## src/rtl/down_counter.sv

```systemverilog
// Loadable down counter with one-shot/periodic modes, pause/resume and a
// registered terminal-count pulse. All state clears asynchronously on reset.
module down_counter #(
  parameter int WIDTH = 4
) (
  input  logic             clk,
  input  logic             reset,
  input  logic             load,
  input  logic [WIDTH-1:0] load_val,
  input  logic             start,
  input  logic             stop,
  input  logic             mode,
  output logic [WIDTH-1:0] q,
  output logic             busy,
  output logic             done,
  output logic             tc
);

  // Encoding chosen so busy and done are each a single flop bit.
  typedef enum logic [1:0] {
    IDLE = 2'b00,
    RUN  = 2'b01,
    DONE = 2'b10
  } state_t;

  localparam logic [WIDTH-1:0] ZERO = '0;
  localparam logic [WIDTH-1:0] ONE  = WIDTH'(1);

  state_t           state, state_nx;
  logic [WIDTH-1:0] q_nx;
  logic [WIDTH-1:0] rld, rld_nx;
  logic             tc_nx;

  always_ff @(posedge clk or posedge reset) begin
    if (reset) begin
      state <= IDLE;
      q     <= ZERO;
      rld   <= ZERO;
      tc    <= 1'b0;
    end else begin
      state <= state_nx;
      q     <= q_nx;
      rld   <= rld_nx;
      tc    <= tc_nx;
    end
  end

  always_comb begin
    state_nx = state;
    q_nx     = q;
    rld_nx   = rld;
    tc_nx    = 1'b0;
    if (load) begin
      rld_nx   = load_val;
      q_nx     = load_val;
      state_nx = IDLE;
    end else if (stop) begin
      state_nx = IDLE;
    end else begin
      unique case (state)
        IDLE: begin
          if (start) begin
            if (q != ZERO) begin
              state_nx = RUN;
            end else begin
              state_nx = DONE;
              tc_nx    = 1'b1;
            end
          end
        end
        RUN: begin
          // q == 0 is the one-shot / periodic decision point; count never wraps.
          if (q == ONE) begin
            q_nx  = ZERO;
            tc_nx = 1'b1;
          end else if (q != ZERO) begin
            q_nx = q - ONE;
          end else if (mode && (rld != ZERO)) begin
            q_nx = rld;
          end else begin
            state_nx = DONE;
          end
        end
        DONE: begin
          if (start) begin
            if (rld != ZERO) begin
              q_nx     = rld;
              state_nx = RUN;
            end else begin
              tc_nx = 1'b1;
            end
          end
        end
        default: state_nx = IDLE;
      endcase
    end
  end

  assign busy = state[0];
  assign done = state[1];

endmodule

```

## config.mk

```make
export PLATFORM = ihp-sg13g2
export DESIGN_NAME = down_counter
export DESIGN_NICKNAME = d
export VERILOG_FILES = /design/src/rtl/down_counter.sv
export SDC_FILE = /design/constraint.sdc
export NUM_CORES = 1
export LEC_CHECK = 0
export ABC_CLOCK_PERIOD_IN_PS = 1300
export BUFFER_PORTS_ARGS = -buffer_cell sg13g2_buf_2
export CELL_PAD_IN_SITES_DETAIL_PLACEMENT = 0
export CELL_PAD_IN_SITES_GLOBAL_PLACEMENT = 2
export CORE_UTILIZATION = 24
export DETAILED_ROUTE_END_ITERATION = 8
export GPL_TIMING_DRIVEN = 0
export PLACE_DENSITY = 0.61
export SYNTH_ARGS = -nofsm -noshare
export SYNTH_HDL_FRONTEND = slang
export SYNTH_SLANG_ARGS = --single-unit
```

## constraint.sdc

```tcl
create_clock -name clk -period 1.3 [get_ports clk]
set_clock_uncertainty 0.15 [all_clocks]
set_input_delay 0.195 -clock clk [delete_from_list [all_inputs] [get_ports clk]]
set_output_delay 0.195 -clock clk [all_outputs]
set_load 0.005 [all_outputs]
```

# --- Word-level counts from Yosys, hierarchy flattened ---
# Index checks and enable logic that the tools add are counted.
word_totals:
  register_bits: 11
  in_bits: 10
  output_inout_bits: 7
  wordCells: 51
classes:
  n_addsub: 1
  n_eq_ne: 13
  n_mux: 26
  n_reduce_logical: 7
ops:
  columns: ["operator", "n"]
  rows:
  - ["$mux 4", 7]
  - ["$ne 4x4->1 const B", 6]
  - ["$mux 2", 9]
  - ["$pmux 4 s2", 1]
  - ["$reduce_bool 4->1", 2]
  - ["$mux 1", 7]
  - ["$ne 3x3->1 const B", 2]
  - ["$pmux 2 s3", 1]
  - ["$reduce_and 6->1", 1]
  - ["$ne 5x5->1 const B", 1]
  - ["$reduce_and 5->1", 1]
  - ["$eq 4x1->1 const B", 1]
  - ["$sub 4x1->4 const B", 1]
  - ["$pmux 1 s3", 1]
  - ["$reduce_bool 3->1", 1]
  - ["$eq 2x1->1 const B", 1]
  - ["$eq 2x2->1 const B", 1]
  - ["$logic_not 2->1", 1]
  - ["$ne 2x2->1 const B", 1]
  - ["$logic_and 1x1->1", 1]

# --- Logic depth before layout (Yosys ltp) ---
# Gate-level depths: netlist of run 1.
depth:
  ltp_word: 8
  ltp_mapped: 7
  ltp_nobuf: 5

# --- Least setup slack after synthesis of run 1 ---
# OpenSTA, ideal clock, no wires.
synth_path:
  path_kind: "register to register"
  startpoint: "register state[0]"
  endpoint: "register q[1]"
  setup_ps: 122
  t_arrival_ps: 936
  required_time_ps: 1028
  setup_slack_ps: 93
  path_stages_with_launch: 7
  path_buffers: 1
  synth_period_minus_slack_ps: 1207
  path_cell_list: "dfrbpq_1 > nand2b_2 > buf_8 > o21ai_1 > a22oi_1 > mux2_1 > mux2_1"
synth_via:
  elab_chain_cells: 4
  word_cells_on_any_way: 10
  classes_between: "5 x eq/ne; 3 x mux; 2 x reduce/logical"
synth_lines:
  columns: ["element", "line_no", "rtl"]
  rows:
  - ["from (decl)", "29", "state_t state, state_nx;"]
  - ["from (signal assigned)", "41", "state <= state_nx;"]
  - ["$eq 2x2->1 or $eq 2x1->1 (tied branches)", "60", "unique case (state)"]
  - ["$pmux 4 s2", "60", null]
  - ["$mux 4", "57", "end else if (stop) begin"]
  - ["$mux 4", "53", "if (load) begin"]
  - ["to (signal assigned)", "42", "q <= q_nx;"]
  - ["to (decl)", "13", "output logic [WIDTH-1:0] q,"]
# Several ways; a longest one is shown, not always the timed one. The select of a mux whose other input is x is not followed.
# A chain may end at the register's enable or synchronous reset.

# --- Final worst setup path of run 1 ---
layout_path:
  startpoint: "register q[0]"
  endpoint: "register q[0]"
layout_via:
  elab_chain_cells: 6
  word_cells_on_any_way: 10
  classes_between: "1 x add/sub; 2 x eq/ne; 5 x mux; 2 x reduce/logical"
layout_lines:
  columns: ["element", "line_no", "rtl"]
  rows:
  - ["$sub 4x1->4 or $reduce_bool 4->1 (tied branches)", "77, 76", null]
  - ["$mux 4", "76", "end else if (q != ZERO) begin"]
  - ["$mux 4", "73", "if (q == ONE) begin"]
  - ["$pmux 4 s2", "60", null]
  - ["$mux 4", "57", null]
  - ["$mux 4", "53", null]
# Several ways; a longest one is shown, not always the timed one. The select of a mux whose other input is x is not followed.

==> impl_summary.md, run 1 <==
Timing
At the pin with the least slew margin, the transition time is 0.2357 ns. The worst path in the final design needs a cycle of 1.262 ns, including I/O delays and setup. Setup repair after global routing could not meet its margin everywhere. The achievable clock frequency is just under 800 MHz. The number of max-fanout violations in the final report was 0. The ratio of final minimum period to clock period is a little over nine tenths. The worst pin sits at a relative slew slack of 90.60%.

The accumulated negative setup slack is 0 ns. The number of max-slew violations in the final report came to 0. The hold violation count in the final report is 0. The worst path meets setup with ~0.038 ns of slack.

Setup violations remaining at the end of the flow were counted as 0.

Logic synthesis
After synthesis, the largest family of logic cells by area is simple AND/OR/NAND/NOR gates. Sequential cells were found to cover 40.42% of the synthesized design area. The count of different cell masters after synthesis is 25.

Of the post-synthesis cell area, the part taken by muxes is between 10% and 20%. The most frequently used flop master after synthesis is sg13g2_dfrbpq_1. The post-synthesis compound-gate area fraction is 16.04%.

The leading cell type by number of instances after synthesis is sg13g2_dfrbpq_1. Synthesis inferred 11 register bits. The synthesized netlist devotes 23.54% of its cell area to simple gates. Sorting the synthesized cells by how often they occur yields sg13g2_dfrbpq_1 (11), sg13g2_o21ai_1 (9), sg13g2_mux2_1 (7). The cell count after synthesis came out at 83.

The synthesized netlist occupies a cell area of ~1300 sq um. The per-instance average area after synthesis is between 15 and 20 sq um. The net count after synthesis is just over 90.

For this run, the number of Yosys warnings is 1. After synthesis, the cell types taking the most area are sg13g2_dfrbpq_1 (40%), sg13g2_mux2_1 (9.5%), sg13g2_o21ai_1 (6.1%), sg13g2_buf_8 (5.3%), sg13g2_a22oi_1 (4.9%). The xor/xnor cell area share of the yosys netlist is 1.089%. The dominant cell type by area after synthesis is sg13g2_dfrbpq_1.

The area share of the leading cell type in the synthesized netlist is 40.42%.

Global routing
The number of antenna violations at the first check in global routing is 0. The first global-routing pass estimated about 5000 um of wire. The maximum number of pins on one net before global-route repair is 9. For this run, the total global-route usage over all layers was measured as 3.781%. The via count of the first global-routing pass came to 776. The total congestion overflow after global routing is 0.

Floorplanning
The die covers 12000 sq um. Across the placement rows, the number of tap cells is 0. The core outline area is 5309 sq um. Pin placement for this block handled 17 I/O pins. The floorplan has 19 rows. The die is 109.5 um tall. The die boundary width is between 100 and 150 um. The starting utilization of the core area is 25.12%.

Critical path
STA classifies the critical path startpoint as a flip-flop. The worst setup path is of the reg -> reg kind. The worst setup path is captured at a flip-flop. Data arrives at the worst endpoint at 1.17 ns. The worst endpoint required time is 1.21 ns. In this run the worst path has a maximum fanout of 4. The cell depth of the worst flop-to-flop path is 6.

Pwr
The highest ir drop seen on vdd is 0.003288 V. The power density normalized to cell area is 491.9 nW/um^2. The cell leakage power is between 200 and 250 nW.

Clocking
The clock sink count is 11. The maximum level of the CTS H-tree is 1. TritonCTS built the clock tree. The clock network latency to the later pin of the worst-skew pair is 0.17 ns. The number of buffers created by CTS is 3. In this run the clock root is driven by a sg13g2_buf_4. The post-CTS clock slew at the launch and capture registers of the worst setup and hold paths is 0.04 ns.

The clock passes through at most 2 buffers.

Outcome
The run finished with clean final reports.

Detailed routing
The number of nets still failing antenna checks after routing is 0. In the final routing, the length of wire on Metal2 measures 1612 um. Dividing the detail-routed wire length by the instance count gives between 20 and 30 um. The number of remaining DRC errors is 0. The sum of Metal4 wire segment lengths after detailed routing is 15 um.

The routed layout has 708 vias. The overall routed net length is 3108 um. The Metal3 wire length is 1480 um. In this run, the number of DRC markers left after iteration 0 of detailed routing was 50. The detailed-routing iteration count for the pre-antenna-repair pass is 4.

The average vias per placed instance is 5.756.

Placement
The HPWL reported at the end of detailed placement is 2293 um. At the end of routability-driven placement, the weighted congestion stood at 0.4601. Timing analysis after detailed placement gives a worst setup slack of -0.3708 ns. The count of buffers inserted at the top-level ports is 16.

Run
Across the run, the number of max-cap violations was 0.

Hold path
The type of the worst min-delay path is in -> reg. The number of cells on the worst hold path is 3.

Cells and area
The signed area change from the synthesized netlist to the final layout is 29.66%. The net total in the final layout is 134. The fraction of layout cells with a size suffix above 1 is 26.83%. 0 antenna diodes ended up in the layout.
## per-layer routing
| metal | track usage (%) | share of wire (%) | vias to the layer above |
|---|---|---|---|
| Metal1 | - | - | 386 |
| Metal2 | 8.949 | 52 | 318 |
| Metal3 | 6.477 | 48 | 4 |
| Metal4 | 0 | 0.48 | 0 |
| Metal5 | 0 | 0 | - |
## stage by stage
stage               hold WS [ns]  power (mW)  area (sq um)  cells  util (%)
floorplan                 0.1406      0.6056          1334     83         -
global placement          0.1673      0.6556          1479     99     27.85
detailed placement        0.1643      0.6624          1530    106     28.81
CTS                      0.04025      0.8507          1729    116     32.57
global route             0.04881      0.8890          1729    123     32.57
finish                   0.04422      0.8505          1729    123     32.57
## critical path, stage by stage (launching register included)
cell and delay (ns):
sg13g2_dfrbpq_2 0.21, sg13g2_buf_16 0.08, sg13g2_or4_1 0.22, sg13g2_a22oi_1 0.10, sg13g2_buf_4 0.12, sg13g2_mux2_1 0.15
sg13g2_mux2_1 0.11
## cells by family after synthesis
logic type,after synthesis
and+or+nand+nor,32
xor gates and xnor gates,1
DFF,11
muxes,8
buffers and inverters,9
AOI/OAI and AO/OA,22
## placed cells by master, fill, tap and decap left out, drive strengths merged
master and count:
and3 1, buf 43, nor2 6, nand4 1
nand3b 1, nand2 5, or3 1, nor4 2
o21ai 9, a22oi 6, a21o 1, or4 2
dfrbpq 11, a21oi 6, xor2 1, mux2 8
inv 6, nand3 2, nor3 3, nor2b 5
nand2b 3
## sequential cells by signal, indices dropped and copies added, names as in the netlist
signal  count
rld         4
q           4
state       2
tc          1
## path summary, 6_finish.rpt
| kind | from | end | slack (ns) |
|---|---|---|---|
| setup / recovery | q[0]$_DFFE_PP0P_ | q[0]$_DFFE_PP0P_ | 0.04 |
| hold / removal | load_val[0] | rld[0]$_DFFE_PP0P_ | 0.04 |
| setup reg to reg | q[0]$_DFFE_PP0P_ | q[0]$_DFFE_PP0P_ | 0.04 |
| hold reg to reg | rld[3]$_DFFE_PP0P_ | rld[3]$_DFFE_PP0P_ | 0.17 |
| max in group asynchronous | reset | q[0]$_DFFE_PP0P_ | 0.55 |
| min in group asynchronous | reset | state[1]$_DFFE_PP0P_ | 0.15 |
## layout make-up
| type | count | area [sq um] |
|---|---|---|
| clock buffer | 3 | 43.55 |
| clock inverter | 1 | 5.443 |
| inverter | 5 | 27.22 |
| multi-input combinational | 63 | 700.4 |
| buffer | 1 | 7.258 |
| sequential | 11 | 547.9 |
| fill | 377 | 3580 |
| timing repair buffer | 39 | 397.4 |
## power by group
part / internal [mW] / switching (mW)
Combinational: 0.100 / 0.0742
Sequential: 0.490 / 0.0251
Clock: 0.0872 / 0.0742
Total: 0.677 / 0.173
## repair_timing
action	in CTS	in global routing
setup buffers	8	9
hold buffers	0	0
pin swaps	3	6
resized for setup	18	2
setup endpoints to repair	5	4
(Power assumes the default switching activity.)
==> run 2, diff against run 1 <==
--- a/config.mk
+++ b/config.mk
@@ -13,6 +13,7 @@
 export DETAILED_ROUTE_END_ITERATION = 8
 export GPL_TIMING_DRIVEN = 0
 export PLACE_DENSITY = 0.61
+export RECOVER_POWER = 50
 export SYNTH_ARGS = -nofsm -noshare
 export SYNTH_HDL_FRONTEND = slang
 export SYNTH_SLANG_ARGS = --single-unit
==> run 2 against run 1 <==
  * Final area decreased by 0.10%
  * Power about the same
  * Final cell count is the same
  * Non-clock buffer count unchanged
  * Register-to-register slack is essentially flat
  * Wire length barely moved
  * Highest routed layer unchanged
  * Critical path type unchanged
  * Worst setup slack unchanged
==> impl_summary.md, run 2 (synthesized netlist as in run 1, its figures left out) <==
Cells and area
The signed area change from the synthesized netlist to the final layout is 29.52%. The net count of the finished layout is 134. The commonest non-fill, non-tap cell in the layout is sg13g2_buf_1. Of the cells placed in the final design, the portion with a size suffix greater than 1 is 26.02%.

The antenna diode count is 0. After filler insertion, the fill cell instance count of the layout stands at 378. The final core area utilization is 32.54%. The largest registers in the layout are q: 4 flops, rld: 4 flops, state: 2 flops.

In the layout the commonest cells are sg13g2_buf_1 (20), sg13g2_buf_2 (15), sg13g2_o21ai_1 (9), sg13g2_mux2_1 (7).

Clocking
The root buffer cell is sg13g2_buf_4. TritonCTS built the clock tree. Clock tree synthesis found a total of 11 sinks. At the later pin of the worst-skew pair, clock insertion delay measures ~0.17 ns.

The maximum count of clock buffers along a single path is 2. The post-CTS clock slew at the launch and capture registers of the worst setup and hold paths is 0.04 ns. The number of hold buffers added after CTS was 0. CTS built an H-tree with a depth of 1. The number of buffers created by CTS is 3.

Placement
The post-placement setup slack is -0.3708 ns. At the end of routability-driven placement, the weighted congestion stood at 0.4601. Once detailed placement completed, the half-perimeter wirelength came to 2293 um. The count of buffers inserted at the top-level ports is 16.

Critical path
The worst register-to-register path ends at q[0]$_DFFE_PP0P_. Of all nets on the critical path, the largest fanout is 4. STA classifies the critical path startpoint as a flip-flop.

The arrival time at the worst endpoint is 1.17 ns. The most used cell along the critical path is sg13g2_mux2_1. The critical path capture point type is a flip-flop. The largest individual stage delay along the critical path comes from the cell sg13g2_or4_1. The cell depth of the worst flop-to-flop path is 6. The maximum single-stage delay on the critical path is 0.22 ns. The beginning of the worst register-to-register path is q[0]$_DFFE_PP0P_. For flop-to-flop paths, the worst setup slack is 0.04 ns. Data on the critical path is required at its endpoint by ~1.2 ns. The critical path's top delay family is multiplexers. The path length in cells of the critical path is 6. The number of buffers and inverters on the critical path is 2. The signal on the critical path passes through buf_16 > or4_1 > a22oi_1 > buf_4 > mux2_1 > mux2_1.

The type of the worst setup path is reg -> reg.

Floorplanning
From left edge to right edge, the die measures 109.5 um. The die height is 109.5 um. The core outline area is 5309 sq um. Across the placement rows, the number of tap cells is 0. The boundary pin count is 17.

The full die area is 12000 sq um. Once the floorplan was initialized, standard cells occupied 25.12% of the core. After floorplanning, the core was divided into 19 placement rows.

Global routing
The all-layer global routing usage is 3.781%. The first global-routing pass estimated 5011 um of wire. The total congestion overflow after global routing is 0. The number of antenna violations at the first check in global routing is 0. The via count of the first global-routing pass is 776. Entering global routing, the biggest net connects 9 pins.

Timing
The ratio of final minimum period to clock period is 97.04%. Setup repair after global routing could not meet its margin everywhere. The number of max-slew violations in the final report is 0. The hold violation count in the final report is 0.

Setup slack on the critical path of the routed design comes to 0.03842 ns. Based on the critical path, the design can be clocked at up to roughly 790 MHz. The final hold slack is roughly 0.044 ns. Setup violations remaining at the end of the flow were counted as 0. The number of max-fanout violations in the final report was 0. The final critical path time including I/O delays and setup is 1.262 ns.

Adding up every negative setup slack in the final design gives 0 ns. At the pin with the least slew margin, the transition time is ~0.24 ns. Headroom to the max-slew limit came out at between 90% and 100%.

Pwr
The internal power of the cells is approximately 680 uW. The part of the power in the clock network is 19.0%. Summed over all nets, the switching power comes to between 150 and 200 uW. The share of total power dissipated in combinational logic is 20.5%. The highest ir drop seen on vdd is 0.003291 V. The power density normalized to cell area is 492.3 nW/um^2.

The sequential power share is approximately three fifths. For this design the static power due to leakage is 228.6 nW. The switching share of power is roughly 20%.

Detailed routing
In the routed design, unresolved DRC markers number 0. The number of nets still failing antenna checks after routing is 0. The overall routed net length is around 3100 um. The final route contains 708 vias. Dividing the detail-routed via count by the number of cells gives 5.756. The detailed-routing iteration count for the pre-antenna-repair pass is 4. The detailed router's first-iteration violation count is 50. Dividing the detail-routed wire length by the instance count gives around 25 um.

Hold path
In this run the most critical hold path is launched from load_val[0]. In this run the worst hold path is classified as in -> reg. The number of cells on the worst hold path is 3.

The worst hold path terminates at rld[0]$_DFFE_PP0P_.

Run
Max-cap violations in this run came to 0.

Outcome
The run finished with clean final reports.
[run 2: cell types whose count changed in the layout (fill, tap and decap cells not counted)]
| cell | previous run | this run |
|---|---|---|
| sg13g2_buf_1 | 19 | 20 |
| sg13g2_buf_2 | 16 | 15 |
[run 2: worst max-delay path by stage]
stage	from	to	slack [ns]
global route	q[0]$_DFFE_PP0P_	q[0]$_DFFE_PP0P_	-0.02
detailed placement	state[1]$_DFFE_PP0P_	q[1]$_DFFE_PP0P_	-0.37
floorplan	state[0]$_DFFE_PP0P_	q[1]$_DFFE_PP0P_	0.09
CTS	state[0]$_DFFE_PP0P_	q[1]$_DFFE_PP0P_	0.003
finish	q[0]$_DFFE_PP0P_	q[0]$_DFFE_PP0P_	0.04
global placement	state[0]$_DFFE_PP0P_	q[1]$_DFFE_PP0P_	-0.10
[run 2: worst reg2reg max path: stages (launching register included)]
cell	delay, ns
sg13g2_dfrbpq_2	0.21
sg13g2_buf_16	0.08
sg13g2_or4_1	0.22
sg13g2_a22oi_1	0.10
sg13g2_buf_4	0.12
sg13g2_mux2_1	0.16
sg13g2_mux2_1	0.11
[run 2: stage by stage]
stage               cell area [sq um]  total power [mW]  std cells
CTS                              1729            0.8507        116
global route                     1727            0.8889        123
detailed placement               1530            0.6624        106
floorplan                        1334            0.6056         83
finish                           1727            0.8504        123
global placement                 1479            0.6556         99
[run 2: layer usage]
metal / vias to the layer above / wire, um / GRT usage [%]
Metal1: 386 / - / -
Metal2: 318 / 1611 / 8.949
Metal3: 4 / 1479 / 6.477
Metal4: 0 / 15 / 0
Metal5: - / 0 / 0
[run 2: final cells by class]
type	instances	area, sq um	share of cell area (%)
Multi-Input combinational cell	63	700.4	40.55
Sequential cell	11	547.9	31.72
Timing Repair Buffer	39	395.5	22.90
Clock buffer	3	43.55	2.521
Inverter	5	27.22	1.576
Buffer	1	7.258	0.4202
Clock inverter	1	5.443	0.3151
[run 2: timing repair]
action / 4_1_cts / 5_1_grt
pin swaps: 3 / 6
setup endpoints to repair: 5 / 4
gates resized for setup: 18 / 2
setup buffers: 8 / 9
[run 2: power by group through the flow]
stage | sequential, mW | clock (mW) | combinational, mW
2_1_floorplan | 0.510 | 0 | 0.0954
3_3_place_gp | 0.519 | 0 | 0.137
3_5_place_dp | 0.513 | 0 | 0.149
4_1_cts | 0.511 | 0.163 | 0.176
5_1_grt | 0.519 | 0.177 | 0.193
6_report | 0.515 | 0.162 | 0.174
==> run 3, diff against run 2 <==
--- a/config.mk
+++ b/config.mk
@@ -5,7 +5,7 @@
 export SDC_FILE = /design/constraint.sdc
 export NUM_CORES = 1
 export LEC_CHECK = 0
-export ABC_CLOCK_PERIOD_IN_PS = 1300
+export ABC_CLOCK_PERIOD_IN_PS = 1380
 export BUFFER_PORTS_ARGS = -buffer_cell sg13g2_buf_2
 export CELL_PAD_IN_SITES_DETAIL_PLACEMENT = 0
 export CELL_PAD_IN_SITES_GLOBAL_PLACEMENT = 2
@@ -13,7 +13,7 @@
 export DETAILED_ROUTE_END_ITERATION = 8
 export GPL_TIMING_DRIVEN = 0
 export PLACE_DENSITY = 0.61
-export RECOVER_POWER = 50
+export RECOVER_POWER = 100
 export SYNTH_ARGS = -nofsm -noshare
 export SYNTH_HDL_FRONTEND = slang
 export SYNTH_SLANG_ARGS = --single-unit
==> constraint.sdc (replaced) <==
create_clock -name clk -period 1.38 [get_ports clk]
set_clock_uncertainty 0.15 [all_clocks]
set_input_delay 0.207 -clock clk [delete_from_list [all_inputs] [get_ports clk]]
set_output_delay 0.207 -clock clk [all_outputs]
set_load 0.005 [all_outputs]
==> run 3 against run 2 <==
  * Wire length fell by 2.4%
  * Critical endpoint unchanged
  * Sequential share of layout area is 0.67 points lower
  * Largest cell class unchanged
  * Die area did not move
  * Combinational power shrank 7%
  * Core utilization is 0.48 points higher
  * Via count down 0.56%
  * Global-route usage decreased by 0.12 points
  * Final area rose by 1.5%
==> impl_summary.md, run 3 (synthesized netlist as in run 1, its figures left out) <==
Outcome
The run finished with clean final reports.

Detailed routing
The detail route stage leaves a number of antenna-violating nets equal to 0. The detailed-routing iteration count for the pre-antenna-repair pass is 4. After detailed routing, the number of remaining DRC violations is 0.

The overall routed net length is 3033 um. The final route contains 704 vias. The final routed wire length divided by cell count is about 25 um. The detailed router's first-iteration violation count is 54.

The average vias per placed instance is 5.818.

Clocking
The number of buffers inserted for hold repair after clock tree synthesis is 0. The maximum level of the CTS H-tree is 1. After clock tree synthesis, the clock-pin slew on the worst setup and hold paths is 0.04 ns. The number of buffers created by CTS is 3. TritonCTS built the clock tree. The clock network latency to the later pin of the worst-skew pair is 0.17 ns.

CTS saw 11 sinks. The maximum count of clock buffers along a single path is 2. The root buffer cell is sg13g2_buf_4.

Pwr
The highest ir drop seen on vdd is 0.003487 V. The power density normalized to cell area is 452.9 nW/um^2. The cell leakage power is around 230 nW.

Global routing
The via count of the first global-routing pass came to 751. Entering global routing, the biggest net connects 9 pins. The total congestion overflow after global routing is 0.

The number of antenna violations at the first check in global routing is 0. The first global-routing pass estimated between 4000 and 5000 um of wire. In the global route stage, overall resource usage came out at 3.661%.

Critical path
The cell depth of the worst flop-to-flop path is 7. For the worst setup path, the data arrival time is 1.22 ns. The setup check on the worst reg-to-reg path leaves a slack of 0.06 ns. The type of the worst setup path is reg -> reg. The worst flop-to-flop path endpoint is q[0]$_DFFE_PP0P_. The library cell contributing the largest single delay on the critical path is sg13g2_or4_1. The worst setup path is launched from a flip-flop. The maximum single-stage delay on the critical path is 0.23 ns. The beginning of the worst register-to-register path is q[0]$_DFFE_PP0P_. Along the worst path, the maximum fanout reaches 8. Traced cell by cell, the critical path runs through buf_8 > buf_8 > or4_1 > a22oi_1 > buf_4 > mux2_1 > mux2_1.

The critical path capture point type is a flip-flop. For the worst setup path, the data required time is 1.29 ns.

Cells and area
The net total in the final layout is 132. The fraction of layout cells with a size suffix above 1 is 27.27%. 0 antenna diodes ended up in the layout. The number of fill cells is 368. Leaving out fill and tap cells, the most frequent cell in the layout is sg13g2_buf_2.

The largest registers in the layout are q: 4 flops, rld: 4 flops, state: 2 flops. The signed area change from the synthesized netlist to the final layout is 31.43%. Leaving out fill and tap cells, the most frequent cells in the layout are sg13g2_buf_2 (16), sg13g2_buf_1 (15), sg13g2_o21ai_1 (9), sg13g2_dfrbpq_1 (8), sg13g2_mux2_1 (7). The final core area utilization is between 30% and 40%.

Timing
The final hold slack is 0.05734 ns. The hold violation count in the final report came to 0. Setup slack on the critical path of the routed design comes to 0.06182 ns. The number of max-slew violations in the final report is 0. In this run the tightest slew margin relative to its limit is 91.02%. The transition at the pin with the smallest max-transition slack is 0.2251 ns. The ratio of final minimum period to clock period is 95.52%. Derived from the worst setup path, the maximum achievable clock frequency is 758.6 MHz. Setup violations remaining at the end of the flow were counted as 0. Counting I/O delays and the setup requirement, the final critical path takes 1.318 ns.

The number of max-fanout violations in the final report is 0. Setup repair after global routing could not meet its margin everywhere.

Placement
The HPWL reported at the end of detailed placement is 2293 um. At the placement stage, the worst setup path has a slack of -0.2908 ns. In this run the tool buffered the top-level ports with 16 buffer cells. The congestion estimate from routability-driven global placement came to 0.4601.

Floorplanning
The die boundary width is around 110 um. The die height is 109.5 um. The region available for standard cell placement spans 5309 sq um. The tapcell count is 0. The die covers 12000 sq um. The boundary pin count is 17.

The initial utilization of the core area, before any placement, comes to about a quarter. The number of cell rows is 19.

Hold path
The worst hold path belongs to the class in -> reg. The hold path startpoint is load_val[0]. The destination of the worst hold path is rld[0]$_DFFE_PP0P_. The number of cells on the worst hold path is 3.

Run
The tool flagged a number of max-cap violations equal to 0.
[run 3: power by group]
part | internal, mW | switching [mW]
registers | 0.459 | 0.0219
logic | 0.0919 | 0.0697
clock network | 0.0821 | 0.0685
[run 3: repair_timing]
item | 4_1_cts | 5_1_grt
setup buffers | 5 | 8
setup endpoints to repair | 4 | 5
pin swaps | 3 | 5
resized for setup | 10 | 7
[run 3: metal layers]
metal   GRT usage [%]  vias to the layer above  wire length, um  share of wire [%]
Metal1              -                      382                -                  -
Metal2          8.587                      320             1538                 51
Metal3          6.328                        2             1487                 49
Metal4              0                        0                7               0.23
Metal5              0                        -                0                  0
[run 3: final cells by class]
type	instances	area, sq um	area share [%]
Sequential cell	11	544.3	31.06
Clock inverter	1	5.443	0.3106
Buffer	3	54.43	3.106
Multi-Input combinational cell	63	700.4	39.96
Clock buffer	3	43.55	2.484
Timing Repair Buffer	35	377.4	21.53
Inverter	5	27.22	1.553
[run 3: worst max path at each step]
| stage | start | end | slack [ns] | depth (start not counted) |
|---|---|---|---|---|
| 4_1_cts | q[0]$_DFFE_PP0P_ | q[3]$_DFFE_PP0P_ | -0.003 | 7 |
| 2_1_floorplan | state[0]$_DFFE_PP0P_ | q[1]$_DFFE_PP0P_ | 0.17 | 6 |
| 3_5_place_dp | state[1]$_DFFE_PP0P_ | q[1]$_DFFE_PP0P_ | -0.29 | 9 |
| 5_1_grt | q[0]$_DFFE_PP0P_ | q[0]$_DFFE_PP0P_ | -0.007 | 7 |
| 3_3_place_gp | state[0]$_DFFE_PP0P_ | q[1]$_DFFE_PP0P_ | -0.02 | 6 |
| 6_report | q[0]$_DFFE_PP0P_ | q[0]$_DFFE_PP0P_ | 0.06 | 7 |
[run 3: through the flow]
stage / total power [mW] / cell area [sq um] / TNS [ns] / instances
after detailed placement: 0.6240 / 1530 / -0.8092 / 106
after CTS: 0.7816 / 1666 / -0.003124 / 115
final: 0.7937 / 1753 / 0 / 121
after floorplan: 0.5705 / 1334 / 0 / 83
after global placement: 0.6176 / 1479 / -0.04186 / 99
after global routing: 0.8311 / 1753 / -0.008082 / 121
[run 3: critical path: cells and delay by family (launching register included)]
family,cells,cell delay [ns]
flops,1,0.19
compound gates,1,0.10
buf+inv,3,0.28
simple gates,1,0.23
mux,2,0.26
